**src/rtl/regfile_pkg.sv**
```systemverilog
// Shared widths and the writeback entry type for the 8x16 register file write path.
package regfile_pkg;
  localparam int DATA_W   = 16;
  localparam int ADDR_W   = 3;
  localparam int NUM_REGS = 8;
  localparam logic [ADDR_W-1:0] ZERO_REG = '0;

  typedef struct packed {
    logic [ADDR_W-1:0] addr;
    logic [DATA_W-1:0] data;
  } wb_entry_t;
endpackage

```
**src/rtl/reg_writeback_unit_if.sv**
```systemverilog
// Producer handshakes, register file write port, decode lookups and occupancy.
interface reg_writeback_unit_if #(parameter int DEPTH = 4);
  import regfile_pkg::*;
  localparam int CNT_W = $clog2(DEPTH) + 1;

  logic              Alu_valid;
  logic [ADDR_W-1:0] Alu_address;
  logic [DATA_W-1:0] Alu_data;
  logic              Alu_ready;
  logic              Mem_valid;
  logic [ADDR_W-1:0] Mem_address;
  logic [DATA_W-1:0] Mem_data;
  logic              Mem_ready;
  logic              Wb_hold;
  logic              Reg_Write;
  logic [ADDR_W-1:0] Reg_input_address;
  logic [DATA_W-1:0] Reg_input_data;
  logic [ADDR_W-1:0] Lookup_address1;
  logic [ADDR_W-1:0] Lookup_address2;
  logic [ADDR_W-1:0] Lookup_address3;
  logic              Pending1;
  logic              Pending2;
  logic              Pending3;
  logic [DATA_W-1:0] Fwd_data1;
  logic [DATA_W-1:0] Fwd_data2;
  logic [DATA_W-1:0] Fwd_data3;
  logic [CNT_W-1:0]  Count;

  modport slave (
    input  Alu_valid, Alu_address, Alu_data, Mem_valid, Mem_address, Mem_data, Wb_hold,
           Lookup_address1, Lookup_address2, Lookup_address3,
    output Alu_ready, Mem_ready, Reg_Write, Reg_input_address, Reg_input_data,
           Pending1, Pending2, Pending3, Fwd_data1, Fwd_data2, Fwd_data3, Count
  );

  modport master (
    output Alu_valid, Alu_address, Alu_data, Mem_valid, Mem_address, Mem_data, Wb_hold,
           Lookup_address1, Lookup_address2, Lookup_address3,
    input  Alu_ready, Mem_ready, Reg_Write, Reg_input_address, Reg_input_data,
           Pending1, Pending2, Pending3, Fwd_data1, Fwd_data2, Fwd_data3, Count
  );
endinterface

```
**src/rtl/reg_writeback_unit_wb_fifo.sv**
```systemverilog
// In-order writeback queue; push ignored when full, pop ignored when empty.
// Exposes entries in age order (index 0 = oldest) so lookups can pick the youngest match.
module wb_fifo
  import regfile_pkg::*;
#(
  parameter int DEPTH = 4,
  localparam int PTR_W = $clog2(DEPTH),
  localparam int CNT_W = PTR_W + 1
) (
  input  logic             clk_i,
  input  logic             rst_i,
  input  logic             push_i,
  input  wb_entry_t        push_entry_i,
  input  logic             pop_i,
  output wb_entry_t        head_o,
  output logic [CNT_W-1:0] count_o,
  output logic             full_o,
  output logic             empty_o,
  output wb_entry_t        age_entry_o [DEPTH],
  output logic [DEPTH-1:0] age_vld_o
);
  wb_entry_t        mem_q [DEPTH];
  logic [PTR_W-1:0] rd_ptr_q, rd_ptr_d;
  logic [PTR_W-1:0] wr_ptr_q, wr_ptr_d;
  logic [CNT_W-1:0] count_q, count_d;
  logic             do_push, do_pop;

  assign full_o  = (count_q == CNT_W'(DEPTH));
  assign empty_o = (count_q == '0);
  assign do_push = push_i & ~full_o;
  assign do_pop  = pop_i & ~empty_o;
  assign head_o  = mem_q[rd_ptr_q];
  assign count_o = count_q;

  always_comb begin
    rd_ptr_d = rd_ptr_q + PTR_W'(do_pop);
    wr_ptr_d = wr_ptr_q + PTR_W'(do_push);
    count_d  = count_q + CNT_W'(do_push) - CNT_W'(do_pop);
  end

  always_ff @(posedge clk_i) begin
    if (rst_i) begin
      rd_ptr_q <= '0;
      wr_ptr_q <= '0;
      count_q  <= '0;
      for (int i = 0; i < DEPTH; i++) mem_q[i] <= '0;
    end else begin
      rd_ptr_q <= rd_ptr_d;
      wr_ptr_q <= wr_ptr_d;
      count_q  <= count_d;
      if (do_push) mem_q[wr_ptr_q] <= push_entry_i;
    end
  end

  for (genvar i = 0; i < DEPTH; i++) begin : g_age
    assign age_entry_o[i] = mem_q[rd_ptr_q + PTR_W'(i)];
    assign age_vld_o[i]   = (CNT_W'(i) < count_q);
  end
endmodule

```
**src/rtl/reg_writeback_unit.sv**
```systemverilog
// Arbitrates ALU/load writebacks into a FIFO and drains one per cycle to the regfile (1-cycle registered write stage).
// Readies drop when full or in reset; memory wins ties; Wb_hold stalls draining without blocking pushes.
module reg_writeback_unit
  import regfile_pkg::*;
#(
  parameter int DEPTH = 4,
  localparam int CNT_W = $clog2(DEPTH) + 1
) (
  input logic CLK,
  input logic Reset,
  reg_writeback_unit_if.slave bus
);
  wb_entry_t         push_entry, head;
  wb_entry_t         age_entry [DEPTH];
  logic [DEPTH-1:0]  age_vld;
  logic [CNT_W-1:0]  count;
  logic              full, empty;
  logic              mem_xfer, alu_xfer, push, pop;
  logic              wr_q, wr_d;
  logic [ADDR_W-1:0] waddr_q, waddr_d;
  logic [DATA_W-1:0] wdata_q, wdata_d;
  logic [ADDR_W-1:0] lk_addr [3];
  logic              pend [3];
  logic [DATA_W-1:0] fwd [3];

  assign bus.Mem_ready = ~Reset & ~full;
  assign bus.Alu_ready = ~Reset & ~full & ~bus.Mem_valid;
  assign mem_xfer      = bus.Mem_valid & bus.Mem_ready;
  assign alu_xfer      = bus.Alu_valid & bus.Alu_ready;

  // r0 writes finish the handshake but are dropped here since r0 is hardwired zero.
  always_comb begin
    push_entry = '{addr: bus.Alu_address, data: bus.Alu_data};
    push       = alu_xfer & (bus.Alu_address != ZERO_REG);
    if (mem_xfer) begin
      push_entry = '{addr: bus.Mem_address, data: bus.Mem_data};
      push       = bus.Mem_address != ZERO_REG;
    end
  end

  assign pop = ~empty & ~bus.Wb_hold;

  wb_fifo #(.DEPTH(DEPTH)) u_fifo (
    .clk_i        (CLK),
    .rst_i        (Reset),
    .push_i       (push),
    .push_entry_i (push_entry),
    .pop_i        (pop),
    .head_o       (head),
    .count_o      (count),
    .full_o       (full),
    .empty_o      (empty),
    .age_entry_o  (age_entry),
    .age_vld_o    (age_vld)
  );

  assign bus.Count = count;

  always_comb begin
    wr_d    = 1'b0;
    waddr_d = waddr_q;
    wdata_d = wdata_q;
    if (pop) begin
      wr_d    = 1'b1;
      waddr_d = head.addr;
      wdata_d = head.data;
    end
  end

  always_ff @(posedge CLK) begin
    if (Reset) begin
      wr_q    <= 1'b0;
      waddr_q <= '0;
      wdata_q <= '0;
    end else begin
      wr_q    <= wr_d;
      waddr_q <= waddr_d;
      wdata_q <= wdata_d;
    end
  end

  assign bus.Reg_Write         = wr_q;
  assign bus.Reg_input_address = waddr_q;
  assign bus.Reg_input_data    = wdata_q;

  assign lk_addr[0] = bus.Lookup_address1;
  assign lk_addr[1] = bus.Lookup_address2;
  assign lk_addr[2] = bus.Lookup_address3;

  // Scan oldest to newest so later (younger) matches overwrite earlier ones.
  always_comb begin
    for (int k = 0; k < 3; k++) begin
      pend[k] = 1'b0;
      fwd[k]  = '0;
      if (lk_addr[k] != ZERO_REG) begin
        if (wr_q && (waddr_q == lk_addr[k])) begin
          pend[k] = 1'b1;
          fwd[k]  = wdata_q;
        end
        for (int i = 0; i < DEPTH; i++) begin
          if (age_vld[i] && (age_entry[i].addr == lk_addr[k])) begin
            pend[k] = 1'b1;
            fwd[k]  = age_entry[i].data;
          end
        end
      end
    end
  end

  assign bus.Pending1  = pend[0];
  assign bus.Pending2  = pend[1];
  assign bus.Pending3  = pend[2];
  assign bus.Fwd_data1 = fwd[0];
  assign bus.Fwd_data2 = fwd[1];
  assign bus.Fwd_data3 = fwd[2];
endmodule
```
**src/flat_wrapper.sv**
```systemverilog
// flat-port wrapper written by rule: the top's interface ports become plain ports
module reg_writeback_unit_flat import regfile_pkg::*;
#(
  parameter int DEPTH = 4,
  localparam int CNT_W = $clog2(DEPTH) + 1
)
  (CLK, Reset, bus_Alu_valid, bus_Alu_address, bus_Alu_data, bus_Mem_valid, bus_Mem_address, bus_Mem_data, bus_Wb_hold, bus_Lookup_address1, bus_Lookup_address2, bus_Lookup_address3, bus_Alu_ready, bus_Mem_ready, bus_Reg_Write, bus_Reg_input_address, bus_Reg_input_data, bus_Pending1, bus_Pending2, bus_Pending3, bus_Fwd_data1, bus_Fwd_data2, bus_Fwd_data3, bus_Count);
  reg_writeback_unit_if #(.DEPTH(DEPTH)) bus_i ();
  input logic CLK;
  input logic Reset;
  input wire logic [$bits(bus_i.Alu_valid)-1:0] bus_Alu_valid;
  input wire logic [$bits(bus_i.Alu_address)-1:0] bus_Alu_address;
  input wire logic [$bits(bus_i.Alu_data)-1:0] bus_Alu_data;
  input wire logic [$bits(bus_i.Mem_valid)-1:0] bus_Mem_valid;
  input wire logic [$bits(bus_i.Mem_address)-1:0] bus_Mem_address;
  input wire logic [$bits(bus_i.Mem_data)-1:0] bus_Mem_data;
  input wire logic [$bits(bus_i.Wb_hold)-1:0] bus_Wb_hold;
  input wire logic [$bits(bus_i.Lookup_address1)-1:0] bus_Lookup_address1;
  input wire logic [$bits(bus_i.Lookup_address2)-1:0] bus_Lookup_address2;
  input wire logic [$bits(bus_i.Lookup_address3)-1:0] bus_Lookup_address3;
  output wire logic [$bits(bus_i.Alu_ready)-1:0] bus_Alu_ready;
  output wire logic [$bits(bus_i.Mem_ready)-1:0] bus_Mem_ready;
  output wire logic [$bits(bus_i.Reg_Write)-1:0] bus_Reg_Write;
  output wire logic [$bits(bus_i.Reg_input_address)-1:0] bus_Reg_input_address;
  output wire logic [$bits(bus_i.Reg_input_data)-1:0] bus_Reg_input_data;
  output wire logic [$bits(bus_i.Pending1)-1:0] bus_Pending1;
  output wire logic [$bits(bus_i.Pending2)-1:0] bus_Pending2;
  output wire logic [$bits(bus_i.Pending3)-1:0] bus_Pending3;
  output wire logic [$bits(bus_i.Fwd_data1)-1:0] bus_Fwd_data1;
  output wire logic [$bits(bus_i.Fwd_data2)-1:0] bus_Fwd_data2;
  output wire logic [$bits(bus_i.Fwd_data3)-1:0] bus_Fwd_data3;
  output wire logic [$bits(bus_i.Count)-1:0] bus_Count;
  assign bus_i.Alu_valid = bus_Alu_valid;
  assign bus_i.Alu_address = bus_Alu_address;
  assign bus_i.Alu_data = bus_Alu_data;
  assign bus_i.Mem_valid = bus_Mem_valid;
  assign bus_i.Mem_address = bus_Mem_address;
  assign bus_i.Mem_data = bus_Mem_data;
  assign bus_i.Wb_hold = bus_Wb_hold;
  assign bus_i.Lookup_address1 = bus_Lookup_address1;
  assign bus_i.Lookup_address2 = bus_Lookup_address2;
  assign bus_i.Lookup_address3 = bus_Lookup_address3;
  assign bus_Alu_ready = bus_i.Alu_ready;
  assign bus_Mem_ready = bus_i.Mem_ready;
  assign bus_Reg_Write = bus_i.Reg_Write;
  assign bus_Reg_input_address = bus_i.Reg_input_address;
  assign bus_Reg_input_data = bus_i.Reg_input_data;
  assign bus_Pending1 = bus_i.Pending1;
  assign bus_Pending2 = bus_i.Pending2;
  assign bus_Pending3 = bus_i.Pending3;
  assign bus_Fwd_data1 = bus_i.Fwd_data1;
  assign bus_Fwd_data2 = bus_i.Fwd_data2;
  assign bus_Fwd_data3 = bus_i.Fwd_data3;
  assign bus_Count = bus_i.Count;
  reg_writeback_unit #(.DEPTH(DEPTH)) u_core (.CLK(CLK), .Reset(Reset), .bus(bus_i));
endmodule
```
**config.mk**
```make
export PLATFORM = ihp-sg13g2
export DESIGN_NAME = reg_writeback_unit_flat
export DESIGN_NICKNAME = d
export VERILOG_FILES = /design/src/rtl/regfile_pkg.sv /design/src/rtl/reg_writeback_unit_if.sv /design/src/rtl/reg_writeback_unit_wb_fifo.sv /design/src/rtl/reg_writeback_unit.sv /design/src/flat_wrapper.sv
export SDC_FILE = /design/constraint.sdc
export NUM_CORES = 1
export LEC_CHECK = 0
export ABC_AREA = 1
export BUFFER_PORTS_ARGS = -buffer_cell sg13g2_buf_4
export CORE_MARGIN = 20
export CORE_UTILIZATION = 50
export CTS_CLUSTER_SIZE = 5
export DETAILED_ROUTE_END_ITERATION = 10
export GPL_TIMING_DRIVEN = 1
export PLACE_DENSITY = 0.7
export SYNTH_ARGS = -nofsm -noshare
export SYNTH_HDL_FRONTEND = slang
export SYNTH_SLANG_ARGS = --single-unit
```
**constraint.sdc**
```tcl
create_clock -name CLK -period 2.25 [get_ports CLK]
set_input_delay 0.45 -clock CLK [delete_from_list [all_inputs] [get_ports CLK]]
set_output_delay 0.45 -clock CLK [all_outputs]
set_load 0.03 [all_outputs]
```
**After elaboration in Yosys (flattened, before gate mapping)**

Memories as Yosys holds them, arrays and structs flattened. A register that Yosys moved wholly into a read port is not among the register bits.
Cells that the tools add are included.

- Output and inout bits: 76
- Memories kept: 1
- Memory bits (writable): 76
- Word-level logic and storage cells: 117
- Register bits after elaboration: 27

- Reductions and logical operators: 22
- $lt $le $gt $ge: 4
- Equality and inequality tests: 16
- Multiplexer cells: 48
- Bitwise operators: 13
- Add/subtract/negate cells: 7

Memories:

| name | depth | bits a word | rd ports | clocked after Yosys merged registers in | wr ports | line | source |
|---|---|---|---|---|---|---|---|
| u_core.u_fifo.mem_q | 4 | 19 | 4 | 1 | 4 | reg_writeback_unit_wb_fifo.sv:22 | `wb_entry_t mem_q [DEPTH];` |

Operator list:

| operator | number |
|---|---|
| two-way mux 16 bit | 18 |
| equality test 3 bit | 15 |
| two-way mux 19 bit | 2 |
| two-way mux 1 bit | 26 |
| OR reduction 19 bit | 1 |
| logical AND 1 bit | 15 |
| nonzero test 3 bit | 5 |
| bitwise AND 1 bit | 8 |
| < comparator 1 x 3 -> 1 bit (first input constant) | 2 |
| < comparator 2 x 3 -> 1 bit (first input constant) | 2 |
| NOT 1 bit | 5 |
| adder 2 x 1 -> 2 bit | 2 |
| adder 2 bit (second input constant) | 2 |
| two-way mux 2 bit | 2 |
| adder 3 x 1 -> 3 bit | 1 |
| equality test 3 bit (second input constant) | 1 |
| zero test 3 bit | 1 |
| subtractor 3 x 1 -> 3 bit | 1 |
| adder 2 x 1 -> 2 bit (second input constant) | 1 |

**Logic depth before layout (Yosys ltp)**

Gate-level depths: netlist of run 1.

- Depth after elaboration: 13
- Gate-level depth with buffers: 17
- Mapped depth without buffers: 13

**Cells and area by module**

Synthesis of run 1 repeated with hierarchy kept, for this count alone.

- Cell total of the unflattened synthesis: 1583
- Area total of the unflattened synthesis: 18067.8 µm²

By module, submodules not included:

| module | cells an instance | area each (µm²) | instances |
|---|---|---|---|
| wb_fifo | 785 | 9944.7 | 1 |
| reg_writeback_unit | 798 | 8123.1 | 1 |

**Worst setup path before layout of run 1**

OpenSTA, ideal clock, no wires.

- Kind: input-to-output
- From: in bus_Lookup_address1[0]
- To: out bus_Fwd_data1[13]
- Data arrival time: 1.533 ns
- Slack: 0.267 ns
- Stages on the path: 12
- Required time: 1.800 ns
- Path through: buf_1 inv_1 nand2_1 nand3_1 nor3_1 inv_1 buf_1 nor2b_1 nand2_1 nand3_1 nand2_1 a21oi_1

- Cells in the longest elaborated chain, start to end: 8
- Elaborated cells on any way between the ends: 17

RTL lines:

| element | line | source |
|---|---|---|
| start: declaration | flat_wrapper.sv:18 | `input wire logic [$bits(bus_i.Lookup_address1)-1:0] bus_Lookup_address1;` |
| equality test 3 bit | reg_writeback_unit.sv:96 | `if (wr_q && (waddr_q == lk_addr[k])) begin` |
| logical AND 1 bit | reg_writeback_unit.sv:96 |  |
| two-way mux 16 bit | reg_writeback_unit.sv:96 |  |
| two-way mux 16 bit (4 in series) | reg_writeback_unit.sv:101 | `if (age_vld[i] && (age_entry[i].addr == lk_addr[k])) begin` |
| two-way mux 16 bit (*) | reg_writeback_unit.sv:95 | `if (lk_addr[k] != ZERO_REG) begin` |
| end: declaration | flat_wrapper.sv:29 | `output wire logic [$bits(bus_i.Fwd_data1)-1:0] bus_Fwd_data1;` |

Every way passes the cells marked *; elsewhere a longest branch is shown, timed or not.

**Worst setup path in the final report of run 1**

- From: reg u_core.u_fifo.rd_ptr_q[0]
- To: out bus_Fwd_data1[13]

- Cells in the longest elaborated chain, start to end: 8
- Elaborated cells on any way between the ends: 14

RTL lines:

| element | line | source |
|---|---|---|
| start: declaration | reg_writeback_unit_wb_fifo.sv:23 | `logic [PTR_W-1:0] rd_ptr_q, rd_ptr_d;` |
| start signal: assignment | reg_writeback_unit_wb_fifo.sv:48 | `rd_ptr_q <= rd_ptr_d;` |
| adder 2 x 1 -> 2 bit | reg_writeback_unit_wb_fifo.sv:56 | `assign age_entry_o[i] = mem_q[rd_ptr_q + PTR_W'(i)];` |
| memory (4 x 19 bit) (*) | n/a |  |
| equality test 3 bit | reg_writeback_unit.sv:101 |  |
| logical AND 1 bit | reg_writeback_unit.sv:101 |  |
| two-way mux 16 bit (2 in series) | reg_writeback_unit.sv:101 |  |
| two-way mux 16 bit (*) | reg_writeback_unit.sv:101 |  |
| two-way mux 16 bit (*) | reg_writeback_unit.sv:95 |  |

Marked as above.

==> results of run 1 <==
==> per-stage QoR <==
| stage | instances | TNS [ns] |
|---|---|---|
| finish | 2069 | -4.839 |
| global route | 2069 | -11.77 |
| CTS | 2047 | -2.103 |
| detailed placement | 1927 | -0.4054 |
| global placement | 1927 | -0.08214 |
| floorplan | 1720 | 0 |
==> sequential cells by signal (all words and copies together) (netlist names) <==
signal                        cells
u_core.u_fifo.mem_q              76
u_core.bus.Reg_input_data        16
u_core.bus.Reg_input_address      3
u_core.u_fifo.count_o             3
u_core.u_fifo.rd_ptr_q            2
u_core.u_fifo.wr_ptr_q            2
u_core.bus.Reg_Write              1
==> worst min-delay path, cell delays in order, from the launching register on <==
cell and delay, ns:
dfrbpq_1 0.18, nand2_1 0.04, o21ai_1 0.04
==> power by group <==
group          internal (mW)  switching [mW]  total [mW]
sequential              2.81           0.176        2.98
clock                   1.08           0.584        1.66
combinational           2.25            2.93        5.17
total                   6.13            3.69        9.82
==> kinds of logic (layout without fill, tap and decap cells) <==
group	after synthesis	after routing	synth area share, %
compound gates	414	414	22.62
xor+xnor	23	23	1.864
buf+inv	275	624	11.91
other cells	1	103	0.04052
flops	103	103	28.17
simple gates	802	802	35.39
==> synth_stat cells (18+ instances only) <==
master	count	share of area, %
nand3_1	110	5.6
a21oi_1	129	6.5
nor2b_1	56	2.8
nor2_1	126	5.1
nor3_1	18	0.91
nand2_1	455	18
xnor2_1	19	1.5
a21o_1	46	3.3
dfrbpq_1	103	28
buf_2	34	1.7
buf_1	53	2.1
buf_4	20	1.6
a21oi_2	23	1.9
o21ai_1	214	11
inv_1	149	4.5
==> repair_timing <==
item / 4_1_cts / 5_1_grt
endpoints found under the setup margin: 51 / 53
pin swaps: 49 / 56
resized for setup: 193 / 112
setup buffers: 96 / 38
==> path summary, 6_finish.rpt <==
kind / from / endpoint / slack [ns] / depth (start not counted)
hold reg to reg: u_core.u_fifo.mem_q[0][10] / u_core.u_fifo.mem_q[0][10] / 0.29 / 2
hold / removal: u_core.u_fifo.mem_q[0][10] / u_core.u_fifo.mem_q[0][10] / 0.29 / 2
setup / recovery: u_core.u_fifo.rd_ptr_q[0] / bus_Fwd_data1[13] / -0.14 / 16
setup reg to reg: u_core.u_fifo.rd_ptr_q[0] / u_core.bus.Reg_input_address[1] / 0.02 / 27
==> cells in the final DEF (no fill, tap or decap), types with 83 or more instances in the layout <==
cell type and n:
tiehi 103, buf_2 83, dfrbpq_1 101, a21oi_1 93, nand3_1 110, buf_4 100, buf_1 170, o21ai_1 214
inv_1 155, nand2_1 390, buf_8 84, nor2_1 116
==> metal layers <==
layer	wire length, um	vias to the layer above
Metal4	3593	29
Metal3	22100	553
Metal5	123	-
Metal1	-	6075
Metal2	23540	5223
==> layout make-up <==
class | instances | area, sq um
multi-input cells | 1239 | 11240
fillers | 1783 | 10590
repair buffers | 441 | 5623
flip-flops and latches | 103 | 5049
inverters | 157 | 896.3
clock buffers | 17 | 749.3
tie cells | 103 | 747.5
clock inverters | 9 | 48.99
==> run summary, run 1 <==
Layout Utilization -> 69.70%
cell chain of the critical path -> buf_8 > inv_8 > nand2_2 > nand3_1 > buf_4 > nand2_2 > buf_1 > a21oi_2 > nor2b_2 > nand2_2 > buf_1 > nand2_1 > nand3_1 > nand2_1 > a21oi_2 > buf_8
wire per inst -> 23.85 um
CTS Root Cell -> buf_8
Tap Cells -> 0
CTS Buf Count -> 17
Top cell by count, worst path -> nand2_2
# rows -> 49
WHS -> 0.2873 ns
# port buffers -> 127
max incr delay on CP -> 0.22 ns
clk_skew -> 0.006028 ns
fmax -> 0.4182 GHz
Synth Instances -> 1618
synth-to-layout area growth -> 35.97%
clock buffer depth -> 2
clock net sink count -> 103
failing checks -> max-fanout violations, negative setup slack
Power, Total -> 9.821 mW
final instance area -> 0.02435 sq mm
DR iter-0 viols -> 907
worst hold path class -> flip-flop to flip-flop
number of max-fanout violations in the final report -> 1
RSZ-0062 raised after global routing -> yes
crit path launch type -> flip-flop
Metal3 Track Usage GR -> 20.10%
Post-synth top flop -> dfrbpq_1
Final Cycle Share -> 106.3%
CTS tree -> built
die area -> 0.05256 sq mm
Mean Syn Cell Area -> 11.07 sq um
Ant. Diodes -> 0
vias in the first global route -> 11560
CP endpoint kind -> output pin
I/O pin count -> 128
Die Width -> 229.3 um
RePlAce Congestion -> 0.5323
pwr/cell area -> 403.2 mW/mm^2
Final Max Slew Viols -> 0
GRT Overall Usage -> 12.32%
number of library cell types mapped by synthesis -> 28
Worst Slack Setup Final -> -0.1414 ns
synthesized area -> 0.01791 sq mm
Worst Path Required -> 1.80 ns
drt pass-1 iters -> 5
Core Footprint -> 0.03494 sq mm
Die H -> 229.3 um
actual slew at the worst max-slew pin -> 0.3647 ns
initial antenna violation count -> 0
vias per std cell -> 5.742
outcome -> finished, violations left
worst path bufs/invs -> 6
area post-placement -> 0.02106 sq mm
Slew Limit Headroom -> 85.46%
DRC Markers -> 0
Metal4 usage -> 0.8488%
first-pass GRT wire length -> 75.33 mm
synth warn -> 1
post-detailed-route count of antenna-violating nets -> 0
initial core utilization -> 51.26%
ratio of cells with drive above 1 in the final layout -> 22.18%
Crit path arrival time -> 1.94 ns
CTS clock-pin slew for the worst setup and hold paths -> 0.03 ns
GRT Max-Usage Layer -> Metal2
Post-CTS Hold Fix Bufs -> 0
peak supply drop -> 21.43 mV
total wire length -> 49.35 mm
DP Worst Slack -> -0.1070 ns
Worst path slowest cell -> dfrbpq_2
Max Cap Viol -> 0
Lkg Pwr -> 849.1 nW
final setup vio count -> 51
H-tree levels -> 4
worst-skew pair later-pin latency -> 0.30 ns
Setup CP Type -> flip-flop to output pin
NumNets Final -> 2114
Final HPWL DP -> 38.72 mm
vias -> 11880
post-route minimum period -> 2.391 ns
register area share after synthesis -> 28.17%
grt total ovfl -> 0
family with the most delay on the worst path -> simple AND/OR/NAND/NOR gates
GR Util Metal2 -> 29.39%
Hold Violations, Final -> 0
#FFs+latches synth -> 103
CP max FO -> 8
largest net degree at the start of global routing -> 17
Power figures use the tool's default switching activity.
==> inputs of run 2 (changes only) <==
--- a/config.mk
+++ b/config.mk
@@ -12,7 +12,7 @@
 export CTS_CLUSTER_SIZE = 5
 export DETAILED_ROUTE_END_ITERATION = 10
 export GPL_TIMING_DRIVEN = 1
-export PLACE_DENSITY = 0.7
+export PLACE_DENSITY = 0.73
 export SYNTH_ARGS = -nofsm -noshare
 export SYNTH_HDL_FRONTEND = slang
 export SYNTH_SLANG_ARGS = --single-unit
==> constraint.sdc (replaced) <==
create_clock -name CLK -period 2.2 [get_ports CLK]
set_input_delay 0.44 -clock CLK [delete_from_list [all_inputs] [get_ports CLK]]
set_output_delay 0.44 -clock CLK [all_outputs]
set_load 0.03 [all_outputs]
==> run summary, run 2 (synthesis gave the netlist of run 1 again) <==
CTS clock-pin slew for the worst setup and hold paths -> 0.03 ns (about the same)
crit path launch type -> flip-flop (unchanged)
pwr/cell area -> 412.7 mW/mm^2 (was 403.2 mW/mm^2)
R2R depth -> 24 (was 27)
DR iter-0 viols -> 889 (was 907)
Worst Path Required -> 1.76 ns (was 1.80 ns)
post-route minimum period -> 2.431 ns
# port buffers -> 127 (unchanged)
worst r2r src -> u_core.u_fifo.rd_ptr_q[0] (unchanged)
ratio of cells with drive above 1 in the final layout -> 22.89% (was 22.18%)
worst-skew pair later-pin latency -> 0.30 ns (about the same)
max reg flops -> 76 (unchanged)
first-pass GRT wire length -> 72.42 mm (was 75.33 mm)
# rows -> 49 (unchanged)
clk_skew -> 0.004232 ns (was 0.006028 ns)
DRC Markers -> 0 (unchanged)
Final Cycle Share -> 110.5%
outcome -> finished, violations left (unchanged)
cell chain of the critical path -> buf_8 > nand2_2 > nand3_1 > buf_4 > nand2_2 > buf_2 > a21oi_2 > nor2b_2 > nand2_2 > buf_8 > buf_4 > nand2_1 > nand3_1 > nand2_1 > a21oi_2 > buf_8 (was buf_8 > inv_8 > nand2_2 > nand3_1 > buf_4 > nand2_2 > buf_1 > a21oi_2 > nor2b_2 > nand2_2 > buf_1 > nand2_1 > nand3_1 > nand2_1 > a21oi_2 > buf_8)
worst hold path class -> flip-flop to flip-flop (unchanged)
vias -> 11980 (was 11880)
Final HPWL DP -> 38.24 mm (was 38.72 mm)
die area -> 0.05256 sq mm (unchanged)
actual slew at the worst max-slew pin -> 0.4023 ns (was 0.3647 ns)
post-route insts no fill -> 2045 (was 2069)
DP Worst Slack -> -0.01572 ns (was -0.1070 ns)
reg-to-reg endpoint -> u_core.bus.Reg_input_data[1] (was u_core.bus.Reg_input_address[1])
WHS -> 0.2933 ns (was 0.2873 ns)
vias in the first global route -> 11230 (was 11560)
FF-to-FF setup slack -> -0.07 ns (was 0.02 ns)
fmax -> 0.4113 GHz
FILL cells -> 1754 (was 1783)
most common cell after layout, fill and taps aside -> nand2_1 (unchanged)
most flop-heavy register -> u_core.u_fifo.mem_q (unchanged)
final setup vio count -> 52 (was 51)
CTS Root Cell -> buf_8 (unchanged)
vias per std cell -> 5.858 (was 5.742)
Placed Instances -> 1940 (was 1927)
final instance area -> 0.02450 sq mm (was 0.02435 sq mm)
Power, Total -> 10.11 mW (was 9.821 mW)
initial antenna violation count -> 0 (unchanged)
number of max-fanout violations in the final report -> 1 (unchanged)
RePlAce Congestion -> 0.5560 (was 0.5323)
Core Footprint -> 0.03494 sq mm (unchanged)
wire per inst -> 24.08 um (was 23.85 um)
CP max FO -> 8 (unchanged)
Worst Slack Setup Final -> -0.2314 ns (was -0.1414 ns)
Tap Cells -> 0 (unchanged)
Slew Limit Headroom -> 83.96% (was 85.46%)
Max Cap Viol -> 0 (unchanged)
CP Capture Point -> bus_Fwd_data1[9] (was bus_Fwd_data1[13])
NumNets Final -> 2090 (was 2114)
synth-to-layout area growth -> 36.79% (was 35.97%)
Worst path slowest cell -> dfrbpq_2 (unchanged)
most frequent cells in the layout -> nand2_1 (376), o21ai_1 (214), buf_1 (158), inv_1 (154), nor2_1 (111) (was nand2_1 (390), o21ai_1 (214), buf_1 (170), inv_1 (155), nor2_1 (116))
Final Max Slew Viols -> 0 (unchanged)
clock buffer depth -> 2 (unchanged)
total wire length -> 49.24 mm (was 49.35 mm)
I/O pin count -> 128 (unchanged)
CTS tree -> built (unchanged)
failing checks -> max-fanout violations, negative setup slack (unchanged)
initial core utilization -> 51.26% (unchanged)
CTS Buf Count -> 17 (unchanged)
clock net sink count -> 103 (unchanged)
setup tns final -> -8.450 ns (was -4.839 ns)
Layout Utilization -> 70.13% (was 69.70%)
Die Width -> 229.3 um (unchanged)
RSZ-0062 raised after global routing -> yes (unchanged)
peak supply drop -> 7.196 mV (was 21.43 mV)
Setup CP Type -> flip-flop to output pin (unchanged)
GRT Overall Usage -> 11.77% (was 12.32%)
grt total ovfl -> 0 (unchanged)
Crit path arrival time -> 1.99 ns (was 1.94 ns)
Ant. Diodes -> 0 (unchanged)
drt pass-1 iters -> 5 (unchanged)
Hold Violations, Final -> 0 (unchanged)
Lkg Pwr -> 850.9 nW (was 849.1 nW)
max incr delay on CP -> 0.28 ns (was 0.22 ns)
largest net degree at the start of global routing -> 17 (unchanged)
Die H -> 229.3 um (unchanged)
post-detailed-route count of antenna-violating nets -> 0 (unchanged)
beginning of the critical path -> u_core.u_fifo.rd_ptr_q[0] (unchanged)
H-tree levels -> 4 (unchanged)
area post-placement -> 0.02111 sq mm (was 0.02106 sq mm)
CP endpoint kind -> output pin (unchanged)
-- run 2: changes by cell type in the layout (fill, tap and decap cells not counted), sizes merged --
cell  previous run  this run
buf            458       434
-- run 2: worst min path at each step --
| stage | from | slack [ns] | depth (start not counted) | to |
|---|---|---|---|---|
| after floorplan | u_core.u_fifo.mem_q[0][0] | 0.27 | 2 | u_core.u_fifo.mem_q[0][0] |
| after global placement | u_core.u_fifo.mem_q[2][4] | 0.28 | 2 | u_core.u_fifo.mem_q[2][4] |
| final | u_core.u_fifo.mem_q[2][13] | 0.29 | 2 | u_core.u_fifo.mem_q[2][13] |
| after detailed placement | u_core.u_fifo.mem_q[0][13] | 0.28 | 2 | u_core.u_fifo.mem_q[0][13] |
| after CTS | u_core.u_fifo.mem_q[0][13] | 0.29 | 2 | u_core.u_fifo.mem_q[0][13] |
| after global routing | u_core.u_fifo.mem_q[0][7] | 0.31 | 2 | u_core.u_fifo.mem_q[0][7] |
-- run 2: cell type report --
| cell class | instances | area, sq um | share of cell area (%) |
|---|---|---|---|
| timing repair buffer | 417 | 5679 | 23.18 |
| sequential | 103 | 5049 | 20.61 |
| inverter | 157 | 905.4 | 3.695 |
| clock inverter | 9 | 48.99 | 0.1999 |
| clock buffer | 17 | 749.3 | 3.058 |
| multi-input combinational | 1239 | 11320 | 46.21 |
| tie | 103 | 747.5 | 3.051 |
-- run 2: metal layers --
layer	global-route usage (%)	wire [um]
Metal5	0	111
Metal4	0.6555	3720
Metal2	27.20	23080
Metal3	20.01	22330
-- run 2: report_power, final --
part / internal, mW / switching [mW]
Sequential: 2.87 / 0.201
Clock: 1.10 / 0.609
Combinational: 2.30 / 3.03
Total: 6.28 / 3.84
-- run 2: critical path, delay by kind of cell (launching register included) --
| family | cells | cell delay, ns |
|---|---|---|
| simple gates | 8 | 0.66 |
| flops | 1 | 0.28 |
| buf+inv | 6 | 0.60 |
| compound gates | 2 | 0.15 |
-- run 2: timing repair --
| action | in CTS | in global routing |
|---|---|---|
| endpoints found under the setup margin | 51 | 55 |
| resized for setup | 110 | 230 |
| hold buffers | 0 | 0 |
| setup buffers | 40 | 44 |
| pin swaps | 20 | 87 |
==> inputs of run 3 (changes only) <==
--- a/config.mk
+++ b/config.mk
@@ -13,6 +13,7 @@
 export DETAILED_ROUTE_END_ITERATION = 10
 export GPL_TIMING_DRIVEN = 1
 export PLACE_DENSITY = 0.73
+export REMOVE_ABC_BUFFERS = 1
 export SYNTH_ARGS = -nofsm -noshare
 export SYNTH_HDL_FRONTEND = slang
 export SYNTH_SLANG_ARGS = --single-unit
==> run summary, run 3 (synthesis gave the netlist of run 1 again) <==
Final Max Slew Viols -> 0 (unchanged)
Top cell by count, worst path -> nand2_2
cell chain of the critical path -> buf_8 > buf_2 > xor2_1 > buf_2 > nand2_2 > nand2_2 > o21ai_1 > nor2_2 > nand2_2 > inv_4 > buf_8 > nand2_1 > nand2_2 > nand2_2 > a21oi_2 > buf_8 (was buf_8 > nand2_2 > nand3_1 > buf_4 > nand2_2 > buf_2 > a21oi_2 > nor2b_2 > nand2_2 > buf_8 > buf_4 > nand2_1 > nand3_1 > nand2_1 > a21oi_2 > buf_8)
area post-placement -> 0.02101 sq mm (was 0.02111 sq mm)
# port buffers -> 127 (unchanged)
Core Footprint -> 0.03494 sq mm (unchanged)
# rows -> 49 (unchanged)
CTS Buf Count -> 17 (unchanged)
drt pass-1 iters -> 5 (unchanged)
Die Width -> 229.3 um (unchanged)
Slew Limit Headroom -> 82.31% (was 83.96%)
total wire length -> 51.80 mm (was 49.24 mm)
Hold Violations, Final -> 0 (unchanged)
die area -> 0.05256 sq mm (unchanged)
number of max-fanout violations in the final report -> 1 (unchanged)
Tap Cells -> 0 (unchanged)
actual slew at the worst max-slew pin -> 0.4436 ns (was 0.4023 ns)
final instance area -> 0.02458 sq mm (was 0.02450 sq mm)
initial antenna violation count -> 0 (unchanged)
RSZ-0062 raised after global routing -> yes (unchanged)
synth-to-layout area growth -> 37.22% (was 36.79%)
H-tree levels -> 4 (unchanged)
FILL cells -> 1714 (was 1754)
max reg flops -> 76 (unchanged)
Setup CP Type -> flip-flop to output pin (unchanged)
grt total ovfl -> 0 (unchanged)
CP endpoint kind -> output pin (unchanged)
RePlAce Congestion -> 0.5652 (was 0.5560)
clock net sink count -> 103 (unchanged)
Ant. Diodes -> 0 (unchanged)
Power, Total -> 10.15 mW (was 10.11 mW)
vias in the first global route -> 11760 (was 11230)
GRT Overall Usage -> 12.55% (was 11.77%)
outcome -> finished, violations left (unchanged)
DR iter-0 viols -> 1014 (was 889)
Crit path arrival time -> 2.05 ns (was 1.99 ns)
failing checks -> max-fanout violations, negative setup slack (unchanged)
NumNets Final -> 2098 (was 2090)
fmax -> 0.4017 GHz (was 0.4113 GHz)
max incr delay on CP -> 0.26 ns (was 0.28 ns)
CTS clock-pin slew for the worst setup and hold paths -> 0.03 ns (about the same)
Placed Instances -> 1934 (was 1940)
largest net degree at the start of global routing -> 17 (unchanged)
I/O pin count -> 128 (unchanged)
Layout Utilization -> 70.34% (was 70.13%)
worst r2r src -> u_core.u_fifo.rd_ptr_q[0] (unchanged)
CTS Root Cell -> buf_8 (unchanged)
Max Cap Viol -> 0 (unchanged)
DRC Markers -> 0 (unchanged)
most common cell after layout, fill and taps aside -> nand2_1 (unchanged)
ratio of cells with drive above 1 in the final layout -> 22.45% (was 22.89%)
most frequent cells in the layout -> nand2_1 (374), o21ai_1 (214), buf_1 (163), inv_1 (155), nor2_1 (119) (was nand2_1 (376), o21ai_1 (214), buf_1 (158), inv_1 (154), nor2_1 (111))
wire per inst -> 25.23 um (was 24.08 um)
area of the multi-input gates -> 0.01129 sq mm (was 0.01132 sq mm)
flip-flop and latch area -> 0.005048 sq mm (was 0.005049 sq mm)
CTS tree -> built (unchanged)
Worst Slack Setup Final -> -0.2897 ns (was -0.2314 ns)
final setup vio count -> 52 (unchanged)
peak supply drop -> 11.14 mV (was 7.196 mV)
Worst path slowest cell -> dfrbpq_2 (unchanged)
clk_skew -> 0.004384 ns (was 0.004232 ns)
Lkg Pwr -> 853.3 nW (was 850.9 nW)
Die H -> 229.3 um (unchanged)
worst hold path class -> flip-flop to flip-flop (unchanged)
Final HPWL DP -> 38.82 mm (was 38.24 mm)
initial core utilization -> 51.26% (unchanged)
hold_sp -> u_core.u_fifo.mem_q[2][8] (was u_core.u_fifo.mem_q[2][13])
vias -> 12410 (was 11980)
worst-skew pair later-pin latency -> 0.30 ns (about the same)
pwr/cell area -> 413.1 mW/mm^2 (was 412.7 mW/mm^2)
most flop-heavy register -> u_core.u_fifo.mem_q (unchanged)
first-pass GRT wire length -> 77.16 mm (was 72.42 mm)
crit path launch type -> flip-flop (unchanged)
clock buffer depth -> 2 (unchanged)
post-route minimum period -> 2.490 ns (was 2.431 ns)
post-route insts no fill -> 2053 (was 2045)
vias per std cell -> 6.043 (was 5.858)
Final Cycle Share -> 113.2% (was 110.5%)
beginning of the critical path -> u_core.u_fifo.rd_ptr_q[0] (unchanged)
post-detailed-route count of antenna-violating nets -> 0 (unchanged)
CP max FO -> 6 (was 8)
Worst Path Required -> 1.76 ns (about the same)
==> run 3: cell types whose count changed in the layout (fill, tap and decap cells not counted), moves of 2 or more <==
cell     before  now
buf_2        64   53
buf_8        94   88
nand2_1     376  374
nor2_2       18   10
inv_4         2    4
inv_2         8    6
buf_1       158  163
nand2_2      86   88
nor2_1      111  119
buf_4        93  112
==> run 3: what timing repair did <==
item	in CTS	in global routing
hold buffers	0	0
setup buffers	79	28
pin swaps	66	75
setup endpoints to repair	51	53
gates resized for setup	233	113
==> run 3: area by class of cell <==
| type | instances | share of cell area [%] |
|---|---|---|
| repair buffers | 425 | 23.58 |
| inverters | 157 | 3.662 |
| clock buffers | 17 | 3.049 |
| clock inverters | 9 | 0.1993 |
| flip-flops and latches | 103 | 20.54 |
| multi-input cells | 1239 | 45.93 |
| tie cells | 103 | 3.041 |
==> run 3: stage by stage <==
stage / TNS, ns / worst slack, ns / hold WS (ns)
after detailed placement: -0.7297 / -0.08133 / 0.2853
after global routing: -18.76 / -0.4032 / 0.3089
after CTS: -5.827 / -0.1645 / 0.2949
final: -12.79 / -0.2897 / 0.2959
after floorplan: -138.78 / -2.753 / 0.2679
after global placement: -0.1232 / -0.04909 / 0.2783
==> run 3: critical path: cells and delay by family, from the launching register on <==
kind / cells / cell delay (ns)
flops: 1 / 0.26
xor+xnor: 1 / 0.10
compound gates: 2 / 0.20
buf+inv: 6 / 0.61
simple gates: 7 / 0.58
==> run 3: path summary, 6_finish.rpt <==
check                                      end  depth (start not counted)  slack (ns)
hold reg to reg      u_core.u_fifo.mem_q[2][8]                          2        0.30
setup reg to reg  u_core.bus.Reg_input_data[2]                         24       -0.17
setup / recovery              bus_Fwd_data3[6]                         16       -0.29
hold / removal       u_core.u_fifo.mem_q[2][8]                          2        0.30
==> run 3: power breakdown <==
group	internal, mW	switching, mW
logic	2.33	3.06
clock network	1.10	0.608
registers	2.87	0.182
total	6.31	3.85
==> run 3: per-layer routing <==
| layer | wire length (um) | share of wire (%) | vias up | GRT usage, % |
|---|---|---|---|---|
| Metal5 | 220 | 0.42 | - | 0.1068 |
| Metal4 | 4776 | 9.2 | 26 | 0.8572 |
| Metal3 | 22710 | 44 | 760 | 20.32 |
| Metal2 | 24100 | 47 | 5571 | 30.00 |
| Metal1 | - | - | 6050 | - |
